**config.mk**
```make
export PLATFORM = asap7
export DESIGN_NAME = csr_commit_ctrl
export DESIGN_NICKNAME = d
export VERILOG_FILES = /design/src/rtl/csr_commit_ctrl_pkg.sv /design/src/rtl/csr_commit_ctrl_excp_prio_enc.sv /design/src/rtl/csr_commit_ctrl.sv
export SDC_FILE = /design/constraint.sdc
export NUM_CORES = 1
export LEC_CHECK = 0
export ABC_AREA = 1
export BUFFER_PORTS_ARGS = -buffer_cell BUFx2_ASAP7_75t_R
export CORE_MARGIN = 1.2
export CORE_UTILIZATION = 25
export CORNER = TC
export CTS_BUF_LIST = BUFx16f_ASAP7_75t_R
export DETAILED_ROUTE_END_ITERATION = 16
export SLEW_MARGIN = 20
export SYNTH_ARGS = -nofsm -noshare
export SYNTH_HDL_FRONTEND = slang
export SYNTH_SLANG_ARGS = --single-unit
```
**constraint.sdc**
```tcl
# times in ps, capacitances in fF
create_clock -name clk -period 868 [get_ports clk]
set_input_delay 130.2 -clock clk [delete_from_list [all_inputs] [get_ports clk]]
set_output_delay 130.2 -clock clk [all_outputs]
set_load 2 [all_outputs]
```
**src/rtl/csr_commit_ctrl_pkg.sv**
```systemverilog
// Shared types and constants for the commit-side CSR/exception controller.
package csr_commit_pkg;

    typedef enum logic [1:0] {
        CSR_NONE = 2'd0,
        CSR_RD   = 2'd1,
        CSR_WR   = 2'd2,
        CSR_XCHG = 2'd3
    } csr_op_e;

    typedef enum logic {
        RUN,
        DRAIN
    } state_e;

    localparam logic [5:0] ECODE_INT  = 6'h00;
    localparam logic [5:0] ECODE_ADEF = 6'h08;
    localparam logic [5:0] ECODE_ALE  = 6'h09;
    localparam logic [5:0] ECODE_SYS  = 6'h0B;
    localparam logic [5:0] ECODE_BRK  = 6'h0C;
    localparam logic [5:0] ECODE_INE  = 6'h0D;
    localparam logic [5:0] ECODE_IPE  = 6'h0E;

    localparam int unsigned EXC_ADEF = 0;
    localparam int unsigned EXC_INE  = 1;
    localparam int unsigned EXC_SYS  = 2;
    localparam int unsigned EXC_BRK  = 3;
    localparam int unsigned EXC_ALE  = 4;

endpackage

```
**src/rtl/csr_commit_ctrl_excp_prio_enc.sv**
```systemverilog
// Priority encoder: interrupt, then per-instruction exception flags, then IPE.
module excp_prio_enc
    import csr_commit_pkg::*;
#(
    parameter int EXC_W = 5
) (
    input  logic             int_req,
    input  logic [EXC_W-1:0] excp,
    input  logic             ipe,
    output logic             any,
    output logic [5:0]       ecode
);

    always_comb begin
        any   = 1'b1;
        ecode = '0;
        if (int_req)                ecode = ECODE_INT;
        else if (excp[EXC_ADEF])    ecode = ECODE_ADEF;
        else if (excp[EXC_INE])     ecode = ECODE_INE;
        else if (excp[EXC_SYS])     ecode = ECODE_SYS;
        else if (excp[EXC_BRK])     ecode = ECODE_BRK;
        else if (excp[EXC_ALE])     ecode = ECODE_ALE;
        else if (ipe)               ecode = ECODE_IPE;
        else                        any   = 1'b0;
    end

endmodule

```
**src/rtl/csr_commit_ctrl.sv**
```systemverilog
// Commit-side CSR access / exception controller with post-flush drain.
// Optional privilege check enabled by defining CSR_PRIV_CHECK_EN.
module csr_commit_ctrl
    import csr_commit_pkg::*;
#(
    parameter int DRAIN_CYCLES = 3,
    parameter int EXC_W        = 5
) (
    input  logic             clk,
    input  logic             reset,
    input  logic             in_valid,
    output logic             in_ready,
    input  logic [31:0]      in_pc,
    input  logic [1:0]       in_csr_op,
    input  logic [13:0]      in_csr_num,
    input  logic [31:0]      in_rd_data,
    input  logic [31:0]      in_rj_data,
    input  logic [EXC_W-1:0] in_excp,
    input  logic             in_ertn,
    input  logic             has_int,
    input  logic [31:0]      eentry,
    input  logic [31:0]      era,
    input  logic [1:0]       plv,
    output logic [13:0]      csr_raddr,
    input  logic [31:0]      csr_rdata,
    output logic             csr_wr_en,
    output logic [13:0]      csr_waddr,
    output logic [31:0]      csr_wdata,
    output logic             excp_flush,
    output logic [31:0]      era_in,
    output logic [5:0]       ecode_in,
    output logic [8:0]       esubcode_in,
    output logic             ertn_flush,
    output logic             redirect_valid,
    output logic [31:0]      redirect_pc,
    output logic             out_valid,
    input  logic             out_ready,
    output logic             out_wen,
    output logic [31:0]      out_data
);

    state_e           state, state_nxt;
    logic [3:0]       drain_cnt;

    logic             h_valid, h_first, h_int, h_ertn;
    logic [31:0]      h_pc, h_rd, h_rj;
    csr_op_e          h_op;
    logic [13:0]      h_num;
    logic [EXC_W-1:0] h_excp;

    logic             ipe, exc_any, flush, accept;
    logic [5:0]       exc_code;

`ifdef CSR_PRIV_CHECK_EN
    assign ipe = (h_op != CSR_NONE || h_ertn) && plv != 2'd0;
`else
    logic unused_plv;
    assign unused_plv = ^plv;
    assign ipe        = 1'b0;
`endif

    excp_prio_enc #(.EXC_W(EXC_W)) u_prio (
        .int_req (h_int),
        .excp    (h_excp),
        .ipe     (ipe),
        .any     (exc_any),
        .ecode   (exc_code)
    );

    always_comb begin
        state_nxt      = state;
        csr_raddr      = '0;
        csr_wr_en      = 1'b0;
        csr_waddr      = '0;
        csr_wdata      = '0;
        excp_flush     = 1'b0;
        era_in         = '0;
        ecode_in       = '0;
        esubcode_in    = '0;
        ertn_flush     = 1'b0;
        redirect_valid = 1'b0;
        redirect_pc    = '0;
        out_valid      = 1'b0;
        out_wen        = 1'b0;
        out_data       = '0;

        if (state == DRAIN) begin
            if (drain_cnt == 4'd0) state_nxt = RUN;
        end else if (h_valid) begin
            if (exc_any) begin
                excp_flush     = 1'b1;
                era_in         = h_pc;
                ecode_in       = exc_code;
                redirect_valid = 1'b1;
                redirect_pc    = eentry;
                state_nxt      = DRAIN;
            end else if (h_ertn) begin
                ertn_flush     = 1'b1;
                redirect_valid = 1'b1;
                redirect_pc    = era;
                state_nxt      = DRAIN;
            end else if (h_op != CSR_NONE) begin
                csr_raddr = h_num;
                out_valid = 1'b1;
                out_wen   = 1'b1;
                out_data  = csr_rdata;
                // Write only once per instruction, even across an out_ready stall.
                if (h_first && h_op != CSR_RD) begin
                    csr_wr_en = 1'b1;
                    csr_waddr = h_num;
                    csr_wdata = (h_op == CSR_WR) ? h_rd
                                                 : ((h_rd & h_rj) | (csr_rdata & ~h_rj));
                end
            end else begin
                out_valid = 1'b1;
            end
        end

        in_ready = (state == RUN) && (!out_valid || out_ready);
    end

    assign flush  = excp_flush | ertn_flush;
    // A younger instruction accepted alongside a flush is discarded.
    assign accept = in_valid && in_ready && !flush;

    always_ff @(posedge clk) begin
        if (!reset) begin
            state     <= RUN;
            drain_cnt <= '0;
            h_valid   <= 1'b0;
            h_first   <= 1'b0;
            h_int     <= 1'b0;
            h_ertn    <= 1'b0;
            h_pc      <= '0;
            h_rd      <= '0;
            h_rj      <= '0;
            h_op      <= CSR_NONE;
            h_num     <= '0;
            h_excp    <= '0;
        end else begin
            state <= state_nxt;
            if (flush)
                drain_cnt <= 4'(DRAIN_CYCLES - 1);
            else if (state == DRAIN && drain_cnt != 4'd0)
                drain_cnt <= drain_cnt - 4'd1;

            if (out_valid && !out_ready) begin
                h_first <= 1'b0;
            end else if (accept) begin
                h_valid <= 1'b1;
                h_first <= 1'b1;
                h_int   <= has_int;
                h_ertn  <= in_ertn;
                h_pc    <= in_pc;
                h_rd    <= in_rd_data;
                h_rj    <= in_rj_data;
                h_op    <= csr_op_e'(in_csr_op);
                h_num   <= in_csr_num;
                h_excp  <= in_excp;
            end else begin
                h_valid <= 1'b0;
                h_first <= 1'b0;
            end
        end
    end

endmodule

```
==> metrics.md, run 1 <==
| Metric | Value |
|---|---|
| Reg2Reg Setup Slack | `between 200 and 300 ps` |
| CP Capture Type | `primary output` |
| Setup violations, final | `0` |
| Worst-skew pair later-pin latency | `slightly above 60 ps` |
| Synth Instances | `986` |
| Row cnt | `81` |
| Critical Path AT | `463 ps` |
| Htree depth | `4` |
| Worst Max-Slew Pin Slew | `274 ps` |
| Outcome | `finished clean` |
| Share of the synthesized area in the top cell type | `0.299` |
| Die H | `24.6 um` |
| Share of layout cells above drive strength 1 | `0.383` |
| CP Cell Sequence | `NAND3x1, NOR2x1, AOI21x1, AO32x1, BUFx2` |
| RSZ-0062 raised after global routing | `no` |
| Final GP Congestion | `0.562` |
| Worst-path clk slew | `12 ps` |
| Cell family with most CP delay | `compound AO/OA/AOI/OAI gates` |
| TNS Setup | `0 ps` |
| Area leader, netlist | `DFFHQNx1` |
| Vias per std cell | `roughly 7` |
| Die area | `605 um2` |
| DRT iter0 DRCs | `185` |
| First-pass GRT wire length | `~5.6 mm` |
| Placeable core area | `484 um2` |
| XOR/XNOR share of the synthesized area | `0.00261` |
| Tcrit/Tclk final | `0.683` |
| Grt ovf | `0` |
| Max_cap viols | `0` |
| Post-cts resize count | `0` |
| Nets@finish | `1537` |
| Fmax | `1690 MHz` |
| Ant diodes | `0` |
| Maximum VDD drop | `roughly 1500 uV` |
| Crit path buf inv count | `1` |
| Clk root buf | `BUFx16f` |
| First-pass DRT Iterations | `3` |
| Initial core utilization | `0.254` |
| Area grow syn2layout | `29.6%` |
| Dpl hpwl | `~2.7 mm` |
| CP max FO | `35` |
| Pleak | `145 nW` |
| CTS sink count | `126` |
| Slowest CP cell | `AOI21x1` |
| Main combinational cell family by area after synthesis | `simple AND/OR/NAND/NOR gates` |
| Vias | `roughly 10000` |
| Synth cell types | `24` |
| DP Area | `150 um2` |
| Overall power | `0.000638 W` |
| Final Max Slew Viols | `0` |
| Pwr/cell area | `4000 nW/um2` |
| PortBufs | `between 300 and 400` |
| Drt wl/cell | `2.52 um` |
| Post-route DRC | `0` |
| CTS buffer count | `17` |
| Slew headroom | `0.144` |
| Crit Path Class | `flop to primary output` |
| Area contributors post-synth | `DFFHQNx1 30%, NAND3x1 16%, AOI21x1 12%` |
| Synthesized flop and latch total | `126` |
| Layout Skew | `5.67 ps` |
| # fillers | `2290` |
| Post-synthesis cell area | `123 um2` |
| Post-synthesis adder-cell area fraction | `0` |
| Final hold violations | `0` |
| Number of global-route vias before repair | `9805` |
| Ports | `399` |
| Compound-cell area share of the yosys netlist | `0.290` |
| Req. time, crit path | `between 700 and 800 ps` |
| Mean Syn Cell Area | `0.125 um2` |
| Number of post-CTS setup repair buffers | `0` |
| Post-route antenna net violation count | `0` |
| YS warnings | `1` |
| CTS tree | `done` |
| Most frequent cells in the layout | `385 x BUFx2, 126 x INVx1, 126 x DFFHQNx1` |
| Sequential area share after synthesis | `0.299` |
| Simple-gate share of the synthesized area | `0.295` |
| Worst setup SP type | `flop` |
| Final wirelength | `3.76 mm` |
| Die Span X | `about 25 um` |
| Clock period minus worst slack | `593 ps` |
| Cell area after layout | `160 um2` |
| CTS Buffer Depth | `2` |
| Hold Buf Count CTS | `0` |
| GRT Resource Usage Total | `0.0739` |
| Worst Hold Class | `flop to flop` |
| Largest net degree at the start of global routing | `73` |
| Crit-path max cell delay | `127 ps` |
| Commonest non-fill, non-tap cell in the layout | `BUFx2` |
## cells by family after synthesis
kind of cell | Yosys count
buffers and inverters | 232
xor gates and xnor gates | 2
AOI/OAI and AO/OA | 315
DFF | 126
and+or+nand+nor | 310
other | 1
## cell usage after synthesis
cell      number
NAND2x1        7
BUFx4f        10
BUFx2         77
AO21x1        36
TIELOx1        1
NOR2x2         1
AO32x1        32
AND2x2        63
AOI211x1       1
AND4x1         2
XOR2x2         2
AND3x1        36
OAI21x1      121
NAND2x2        2
BUFx3         17
OR3x1         32
NOR3x1         1
INVx2          2
DFFHQNx1     126
AOI21x1      123
NAND3x1      123
NOR2x1        43
INVx1        126
OA21x2         2
## metal layers
| layer | wire length (um) | vias to the layer above | share of wire | global-route usage |
|---|---|---|---|---|
| M7 | 0 | - | 0 | 0 |
| M6 | 0 | 0 | 0 | 0 |
| M5 | 270 | 2 | 0.072 | 0.0337 |
| M4 | 455 | 281 | 0.12 | 0.0438 |
| M3 | 1630 | 726 | 0.43 | 0.132 |
| M2 | 1400 | 5507 | 0.37 | 0.156 |
| M1 | - | 3961 | - | - |
## where the power goes
group	switching (W)	leakage [nW]	internal (W)	total, W
Clock	0.0000868	10.9	0.000160	0.000247
Sequential	0.00000848	28.2	0.000198	0.000207
Combinational	0.000116	106	0.0000677	0.000184
## worst paths after layout
check / from / end / cells after the start
hold / removal: drain_cnt[3] / drain_cnt[3] / 1
hold reg to reg: drain_cnt[3] / drain_cnt[3] / 1
setup / recovery: h_excp[0] / redirect_pc[0] / 5
setup reg to reg: h_excp[0] / h_rj[23] / 8
## registers in the layout, indices dropped and copies added (netlist names)
register and cells:
h_pc 32, h_num 14, drain_cnt 4, state 1, h_valid 1, h_int 1
h_ertn 1, h_op 2, h_first 1, h_excp 5, h_rj 32, h_rd 32
## area by class of cell
cell class	count	area, um2	share of cell area
Tap cell	162	4.72	0.0296
Clock inverter	12	0.729	0.00457
Timing Repair Buffer	405	32.4	0.203
Tie cell	11	0.481	0.00302
Inverter	128	5.67	0.0355
Clock buffer	20	6.42	0.0402
Multi-Input combinational cell	627	72.4	0.454
Sequential cell	126	36.7	0.230
## through the flow
| stage | instances | worst slack [ps] | utilization | hold slack, ps |
|---|---|---|---|---|
| floorplan | 996 | 466 | - | 48.9 |
| global placement | 1453 | 351 | 0.309 | 50.1 |
| detailed placement | 1453 | 337 | 0.309 | 51.1 |
| CTS | 1485 | 279 | 0.324 | 51.0 |
| global route | 1491 | 264 | 0.330 | 54.3 |
| finish | 1491 | 275 | 0.330 | 50.4 |
Note: power is estimated with default switching activity, not from simulation.
==> run 2: changes to the inputs <==
--- a/config.mk
+++ b/config.mk
@@ -5,7 +5,7 @@
 export SDC_FILE = /design/constraint.sdc
 export NUM_CORES = 1
 export LEC_CHECK = 0
-export ABC_AREA = 1
+export ABC_AREA = 0
 export BUFFER_PORTS_ARGS = -buffer_cell BUFx2_ASAP7_75t_R
 export CORE_MARGIN = 1.2
 export CORE_UTILIZATION = 25
==> constraint.sdc (replaced) <==
# times in ps, capacitances in fF
create_clock -name clk -period 572 [get_ports clk]
set_input_delay 85.8 -clock clk [delete_from_list [all_inputs] [get_ports clk]]
set_output_delay 85.8 -clock clk [all_outputs]
set_load 2 [all_outputs]
==> run 2 against run 1 <==
  * Cell count down 11%
  * Flip-flop and latch count unchanged
  * Register-to-register slack worse by 88 ps
  * Non-clock buffer count down 12
  * Synthesized cell count down 14%
  * Critical path type unchanged
  * Largest cell class unchanged
==> metrics.md, run 2 <==
| Metric | Value |
|---|---|
| Outcome | `finished clean (unchanged)` |
| Max_cap viols | `0 (unchanged)` |
| Ports | `399 (unchanged)` |
| First-pass GRT wire length | `4.76 mm (was 5.61 mm)` |
| Final hold violations | `0 (unchanged)` |
| Tcrit/Tclk final | `0.861` |
| Post-route DRC | `0 (unchanged)` |
| Htree depth | `4 (unchanged)` |
| Worst setup SP type | `flop (unchanged)` |
| Post-synth ARST share | `0 (unchanged)` |
| Worst-skew pair later-pin latency | `60 ps (was 62 ps)` |
| CTS buffer count | `17 (unchanged)` |
| Sequential area share after synthesis | `0.367 (was 0.299)` |
| Fmax | `2030 MHz` |
| Die H | `22.4 um (was 24.6 um)` |
| Post-cts resize count | `0 (unchanged)` |
| Post-route antenna net violation count | `0 (unchanged)` |
| Setup violations, final | `0 (unchanged)` |
| # fillers | `1977 (was 2290)` |
| Worst Max-Slew Pin Slew | `217 ps (was 274 ps)` |
| M2 Routed Length | `1.23 mm (was 1.40 mm)` |
| First-pass DRT Iterations | `4 (was 3)` |
| DRT iter0 DRCs | `143 (was 185)` |
| Area grow syn2layout | `32.5% (was 29.6%)` |
| Largest net degree at the start of global routing | `122 (was 73)` |
| Pwr/cell area | `6730 nW/um2 (was 4000 nW/um2)` |
| Share of the synthesized area in the top cell type | `0.367 (was 0.299)` |
| Layout Skew | `6.33 ps (was 5.67 ps)` |
| CP Capture Type | `primary output (unchanged)` |
| Ant diodes | `0 (unchanged)` |
| Die Span X | `22.4 um (was 24.6 um)` |
| M3 Wirelength | `1.33 mm (was 1.63 mm)` |
| CP max FO | `32 (was 35)` |
| PortBufs | `385 (unchanged)` |
| Synthesized flop and latch total | `126 (unchanged)` |
| GRT Resource Usage Total | `0.0749 (was 0.0739)` |
| Cell area after layout | `133 um2 (was 160 um2)` |
| RSZ-0062 raised after global routing | `no (unchanged)` |
| TNS Setup | `0 ps (unchanged)` |
| Synth cell types | `21 (was 24)` |
| Worst-path clk slew | `12 ps (about the same)` |
| Crit path top cell by count | `AND5x2` |
| YS warnings | `1 (unchanged)` |
| Crit-path max cell delay | `69 ps (was 127 ps)` |
| M4 wire len | `451 um (was 455 um)` |
| Clock period minus worst slack | `492 ps` |
| Initial core utilization | `0.255 (was 0.254)` |
| Number of global-route vias before repair | `8516 (was 9805)` |
| Biggest regs | `h_pc: 32 flops, h_rd: 32 flops, h_rj: 32 flops (unchanged)` |
| Area leader, netlist | `DFFHQNx1 (unchanged)` |
| Number of post-CTS setup repair buffers | `0 (unchanged)` |
| Commonest cells in the netlist | `154 x AO21x1, 152 x OA211x2, 130 x INVx1 (was 126 x DFFHQNx1, 126 x INVx1, 123 x AOI21x1, 123 x NAND3x1, 121 x OAI21x1)` |
| Crit Path Class | `flop to primary output (unchanged)` |
| Die area | `502 um2 (was 605 um2)` |
| CP Cell Sequence | `AND5x2, AND5x2, AND3x1, BUFx6f, OA211x2, BUFx2 (was NAND3x1, NOR2x1, AOI21x1, AO32x1, BUFx2)` |
| Most instantiated library cell after synthesis | `AO21x1` |
| Reg area | `36.7 um2 (unchanged)` |
| DP Area | `126 um2 (was 150 um2)` |
| Dpl hpwl | `2.28 mm (was 2.72 mm)` |
| Worst Hold Class | `input pin to flop (was flop to flop)` |
| Req. time, crit path | `486 ps (was 738 ps)` |
| Grt ovf | `0 (unchanged)` |
| Final wirelength | `3.19 mm (was 3.76 mm)` |
| Utilization after layout | `0.337 (was 0.330)` |
| Placeable core area | `393 um2 (was 484 um2)` |
| Share of layout cells above drive strength 1 | `0.568 (was 0.383)` |
| Final Max Slew Viols | `0 (unchanged)` |
| Area contributors post-synth | `DFFHQNx1 37%, OA211x2 18%, AO21x1 13% (was DFFHQNx1 30%, NAND3x1 16%, AOI21x1 12%)` |
| CTS tree | `done (unchanged)` |
| Maximum VDD drop | `2750 uV (was 1470 uV)` |
| Row cnt | `73 (was 81)` |
| Clk root buf | `BUFx16f (unchanged)` |
| Pleak | `129 nW (was 145 nW)` |
| Most frequent cells in the layout | `385 x BUFx2, 154 x AO21x1, 152 x OA211x2 (was 385 x BUFx2, 126 x INVx1, 126 x DFFHQNx1)` |
| Slew headroom | `0.323 (was 0.144)` |
| Commonest non-fill, non-tap cell in the layout | `BUFx2 (unchanged)` |
| CTS Buffer Depth | `2 (unchanged)` |
| CTS sink count | `126 (unchanged)` |
| Slowest CP cell | `AND3x1 (was AOI21x1)` |
| Post-synthesis cell area | `100 um2 (was 123 um2)` |
| Mean Syn Cell Area | `0.118 um2 (was 0.125 um2)` |
| Vias per std cell | `6.69 (was 7.03)` |
| Critical Path AT | `406 ps (was 463 ps)` |
| Drt wl/cell | `2.40 um (was 2.52 um)` |
| Synth Instances | `844 (was 986)` |
| Hold Buf Count CTS | `0 (unchanged)` |
| Cell family with most CP delay | `simple AND/OR/NAND/NOR gates (was compound AO/OA/AOI/OAI gates)` |
| Commonest register cell after synthesis | `DFFHQNx1 (unchanged)` |
| Multi-input logic area | `49.9 um2 (was 72.4 um2)` |
| Final GP Congestion | `0.566 (was 0.562)` |
| Vias | `8901 (was 10500)` |
| Crit path buf inv count | `2 (was 1)` |
| Nets@finish | `1395 (was 1537)` |
run 2: cell types whose count changed in the layout (fill, tap and decap cells not counted), moves of 7 or more:
cell / previous run / this run
NOR2x1: 43 / 0
AO32x1: 32 / 0
NAND3x1: 123 / 0
AO22x1: 0 / 33
INVx2: 10 / 3
AO21x1: 36 / 154
AND2x2: 63 / 95
INVx1: 126 / 133
OA211x2: 0 / 152
AND3x1: 36 / 9
OAI21x1: 121 / 1
OR3x1: 32 / 3
AOI21x1: 123 / 3
NAND2x1: 7 / 34
run 2: path summary, 6_finish.rpt:
path	from	endpoint	slack, ps	cells after the start
max	h_excp[0]	csr_wdata[19]	80	6
min	in_pc[31]	h_pc[31]	57	2
max reg2reg	h_excp[0]	h_rj[20]	193	6
min reg2reg	drain_cnt[2]	drain_cnt[2]	69	2
run 2: worst register-to-register path, delay by kind of cell (launching register included):
| kind | cells | stage delay, ps |
|---|---|---|
| buffers and inverters | 1 | 62 |
| AND/OR/NAND/NOR | 3 | 120 |
| AO/OA/AOI/OAI | 2 | 115 |
| flip-flops | 1 | 67 |
run 2: cells by family after synthesis:
kind of cell              synth area share
and+or+nand+nor                      0.134
other                             0.000437
xor gates and xnor gates           0.00160
buffers and inverters                0.133
AOI/OAI and AO/OA                    0.363
DFF                                  0.367
run 2: report_power, final:
part / internal (W) / switching (W)
logic: 0.000117 / 0.000108
clock network: 0.000219 / 0.000122
registers: 0.000310 / 0.0000145
total: 0.000646 / 0.000245
run 2: layer usage:
layer	track usage	part of all wire	vias up
M4	0.0543	0.14	173
M3	0.131	0.42	649
M1	-	-	3524
M2	0.158	0.39	4555
M5	0.0286	0.058	0
M6	0	0	0
M7	0	0	-
run 2: cell type report:
type,instances,area share
clock buffers,18,0.0436
clock inverters,11,0.00495
inverters,130,0.0430
multi-input cells,495,0.377
flip-flops and latches,126,0.277
well taps,146,0.0321
tie cells,11,0.00363
repair buffers,393,0.219
run 2: stage by stage:
stage | hold slack, ps | setup slack [ps] | cells | power (W)
CTS | 51.9 | 74.3 | 1330 | 0.000899
detailed placement | 67.9 | 145 | 1301 | 0.000557
global placement | 68.1 | 147 | 1301 | 0.000556
floorplan | 65.4 | 208 | 854 | 0.000513
global route | 52.8 | 61.9 | 1330 | 0.000921
finish | 57.2 | 79.7 | 1330 | 0.000891
==> run 3: changes to the inputs <==
--- a/config.mk
+++ b/config.mk
@@ -8,10 +8,11 @@
 export ABC_AREA = 0
 export BUFFER_PORTS_ARGS = -buffer_cell BUFx2_ASAP7_75t_R
 export CORE_MARGIN = 1.2
-export CORE_UTILIZATION = 25
+export CORE_UTILIZATION = 24
 export CORNER = TC
 export CTS_BUF_LIST = BUFx16f_ASAP7_75t_R
 export DETAILED_ROUTE_END_ITERATION = 16
+export REMOVE_ABC_BUFFERS = 1
 export SLEW_MARGIN = 20
 export SYNTH_ARGS = -nofsm -noshare
 export SYNTH_HDL_FRONTEND = slang
==> run 3 against run 2 <==
  * Worst hold slack got worse by 0.87 ps
  * Highest routed layer unchanged
  * Critical path depth unchanged
  * Wire length is 1.5% higher
  * Count of clock-buffer cells in the layout is 2 higher
  * Non-clock buffer count grew 1
  * Clock power grew 13%
  * Core utilization shrank 1.3 points
  * Critical endpoint is now csr_wdata[27]
  * Critical path type unchanged
  * Clock skew shrank 1.7 ps
  * Final area rose by 0.95%
  * First-iteration DRC count rose by 36%
==> metrics.md, run 3 (synthesized netlist as in run 2, its figures left out) <==
| Metric | Value |
|---|---|
| Outcome | `finished clean (unchanged)` |
| PnR worst setup slack | `83.6 ps (was 79.7 ps)` |
| Number of global-route vias before repair | `8665 (was 8516)` |
| Die Span X | `22.8 um (was 22.4 um)` |
| Worst Hold Class | `input pin to flop (unchanged)` |
| Pwr/cell area | `7000 nW/um2 (was 6730 nW/um2)` |
| Largest net degree at the start of global routing | `122 (unchanged)` |
| First-pass DRT Iterations | `5 (was 4)` |
| First-pass GRT wire length | `4.83 mm (was 4.76 mm)` |
| Final Max Slew Viols | `0 (unchanged)` |
| RSZ-0062 raised after global routing | `no (unchanged)` |
| Post-Place Worst Slack | `142 ps (was 145 ps)` |
| CTS tree | `done (unchanged)` |
| Layout Skew | `4.67 ps (was 6.33 ps)` |
| M2 Routed Length | `1.24 mm (was 1.23 mm)` |
| Nets@finish | `1396 (was 1395)` |
| Worst-skew pair later-pin latency | `58 ps (was 60 ps)` |
| Critical Path AT | `403 ps (was 406 ps)` |
| CTS buffer count | `17 (unchanged)` |
| Clk root buf | `BUFx16f (unchanged)` |
| Vias per std cell | `6.73 (was 6.69)` |
| Sequential fraction of design power | `0.346 (was 0.364)` |
| Tcrit/Tclk final | `0.854 (was 0.861)` |
| Die area | `520 um2 (was 502 um2)` |
| Req. time, crit path | `486 ps (about the same)` |
| PortBufs | `385 (unchanged)` |
| Worst Max-Slew Pin Slew | `225 ps (was 217 ps)` |
| Combinational group share of total power | `0.243 (was 0.253)` |
| Sw frac | `0.280 (was 0.275)` |
| Final hold violations | `0 (unchanged)` |
| Die H | `22.8 um (was 22.4 um)` |
| CTS Buffer Depth | `2 (unchanged)` |
| CP max FO | `35 (was 32)` |
| Post-route antenna net violation count | `0 (unchanged)` |
| M4 wire len | `345 um (was 451 um)` |
| GRT Resource Usage Total | `0.0727 (was 0.0749)` |
| Overall power | `0.000936 W (was 0.000891 W)` |
| Post-cts resize count | `0 (unchanged)` |
| Pint | `0.000674 W (was 0.000646 W)` |
| Drt wl/cell | `2.42 um (was 2.40 um)` |
| Htree depth | `4 (unchanged)` |
| Pleak | `131 nW (was 129 nW)` |
| Final GP Congestion | `0.560 (was 0.566)` |
| DRT iter0 DRCs | `194 (was 143)` |
| Worst setup SP type | `flop (unchanged)` |
| Maximum VDD drop | `2320 uV (was 2750 uV)` |
| CTS sink count | `126 (unchanged)` |
| Max_cap viols | `0 (unchanged)` |
| Final wirelength | `3.24 mm (was 3.19 mm)` |
| Initial core utilization | `0.243 (was 0.255)` |
| Commonest non-fill, non-tap cell in the layout | `BUFx2 (unchanged)` |
| M3 Wirelength | `1.33 mm (about the same)` |
| CP Capture Type | `primary output (unchanged)` |
| Area grow syn2layout | `33.8% (was 32.5%)` |
| Placeable core area | `412 um2 (was 393 um2)` |
| Share of layout cells above drive strength 1 | `0.573 (was 0.568)` |
| Worst hold slack | `56.3 ps (was 57.2 ps)` |
| Dpl hpwl | `2.27 mm (was 2.28 mm)` |
| P_sw | `0.000262 W (was 0.000245 W)` |
| Biggest regs | `h_pc: 32 flops, h_rd: 32 flops, h_rj: 32 flops (unchanged)` |
| Power share of the clock group | `0.411 (was 0.383)` |
| Hold Buf Count CTS | `0 (unchanged)` |
| Fmax | `2050 MHz (was 2030 MHz)` |
| Worst-path clk slew | `12 ps (about the same)` |
| Crit Path Class | `flop to primary output (unchanged)` |
| Grt ovf | `0 (unchanged)` |
| Number of post-CTS setup repair buffers | `0 (unchanged)` |
| Setup violations, final | `0 (unchanged)` |
| Vias | `9006 (was 8901)` |
| Most frequent cells in the layout | `385 x BUFx2, 154 x AO21x1, 152 x OA211x2 (unchanged)` |
| Ant diodes | `0 (unchanged)` |
| Ports | `399 (unchanged)` |
| Clock period minus worst slack | `488 ps (was 492 ps)` |
| Slew headroom | `0.298 (was 0.323)` |
| Row cnt | `75 (was 73)` |
| Post-route DRC | `0 (unchanged)` |
==> run 3: power groups by stage <==
stage | Combinational, W | Sequential, W | Clock (W)
2_1_floorplan | 0.000163 | 0.000331 | 0
3_3_place_gp | 0.000226 | 0.000330 | 0
3_5_place_dp | 0.000228 | 0.000330 | 0
4_1_cts | 0.000229 | 0.000324 | 0.000391
5_1_grt | 0.000241 | 0.000325 | 0.000401
6_report | 0.000228 | 0.000324 | 0.000385
==> run 3: path summary, 6_finish.rpt <==
check,start,end,slack [ps],cells after the start
worst max-delay path,h_excp[0],csr_wdata[27],84,6
worst min-delay path,in_pc[19],h_pc[19],56,2
worst max register to register,h_excp[0],h_rd[5],197,6
worst min register to register,drain_cnt[2],drain_cnt[2],68,2
==> run 3: stage by stage <==
stage          setup TNS (ps)  utilization  std cells  instance area [um2]
2_1_floorplan          -36577            -        762                 92.8
3_3_place_gp                0        0.307       1306                  126
3_5_place_dp                0        0.307       1306                  126
4_1_cts                     0        0.324       1338                  134
5_1_grt                     0        0.324       1338                  134
6_report                    0        0.324       1338                  134
==> run 3: layout make-up <==
class                      instances  area [um2]
clock buffer                      20        6.42
clock inverter                    12       0.948
fill                            2002         278
inverter                         130        5.70
multi-input combinational        495        49.9
sequential                       126        36.7
tap                              150        4.37
tie                               11       0.481
timing repair buffer             394        29.2
==> run 3: critical path, stage by stage, from the launching register on <==
cell	delay, ps
DFFHQNx1	66
AND5x2	50
AND5x2	51
AND3x1	65
BUFx6f	44
OA211x2	33
BUFx2	21
==> run 3: metal layers <==
layer,track usage,part of all wire,vias to the layer above
M4,0.0358,0.11,302
M2,0.154,0.38,4518
M6,0,0,0
M5,0.0493,0.10,0
M1,-,-,3529
M3,0.123,0.41,657
M7,0,0,-
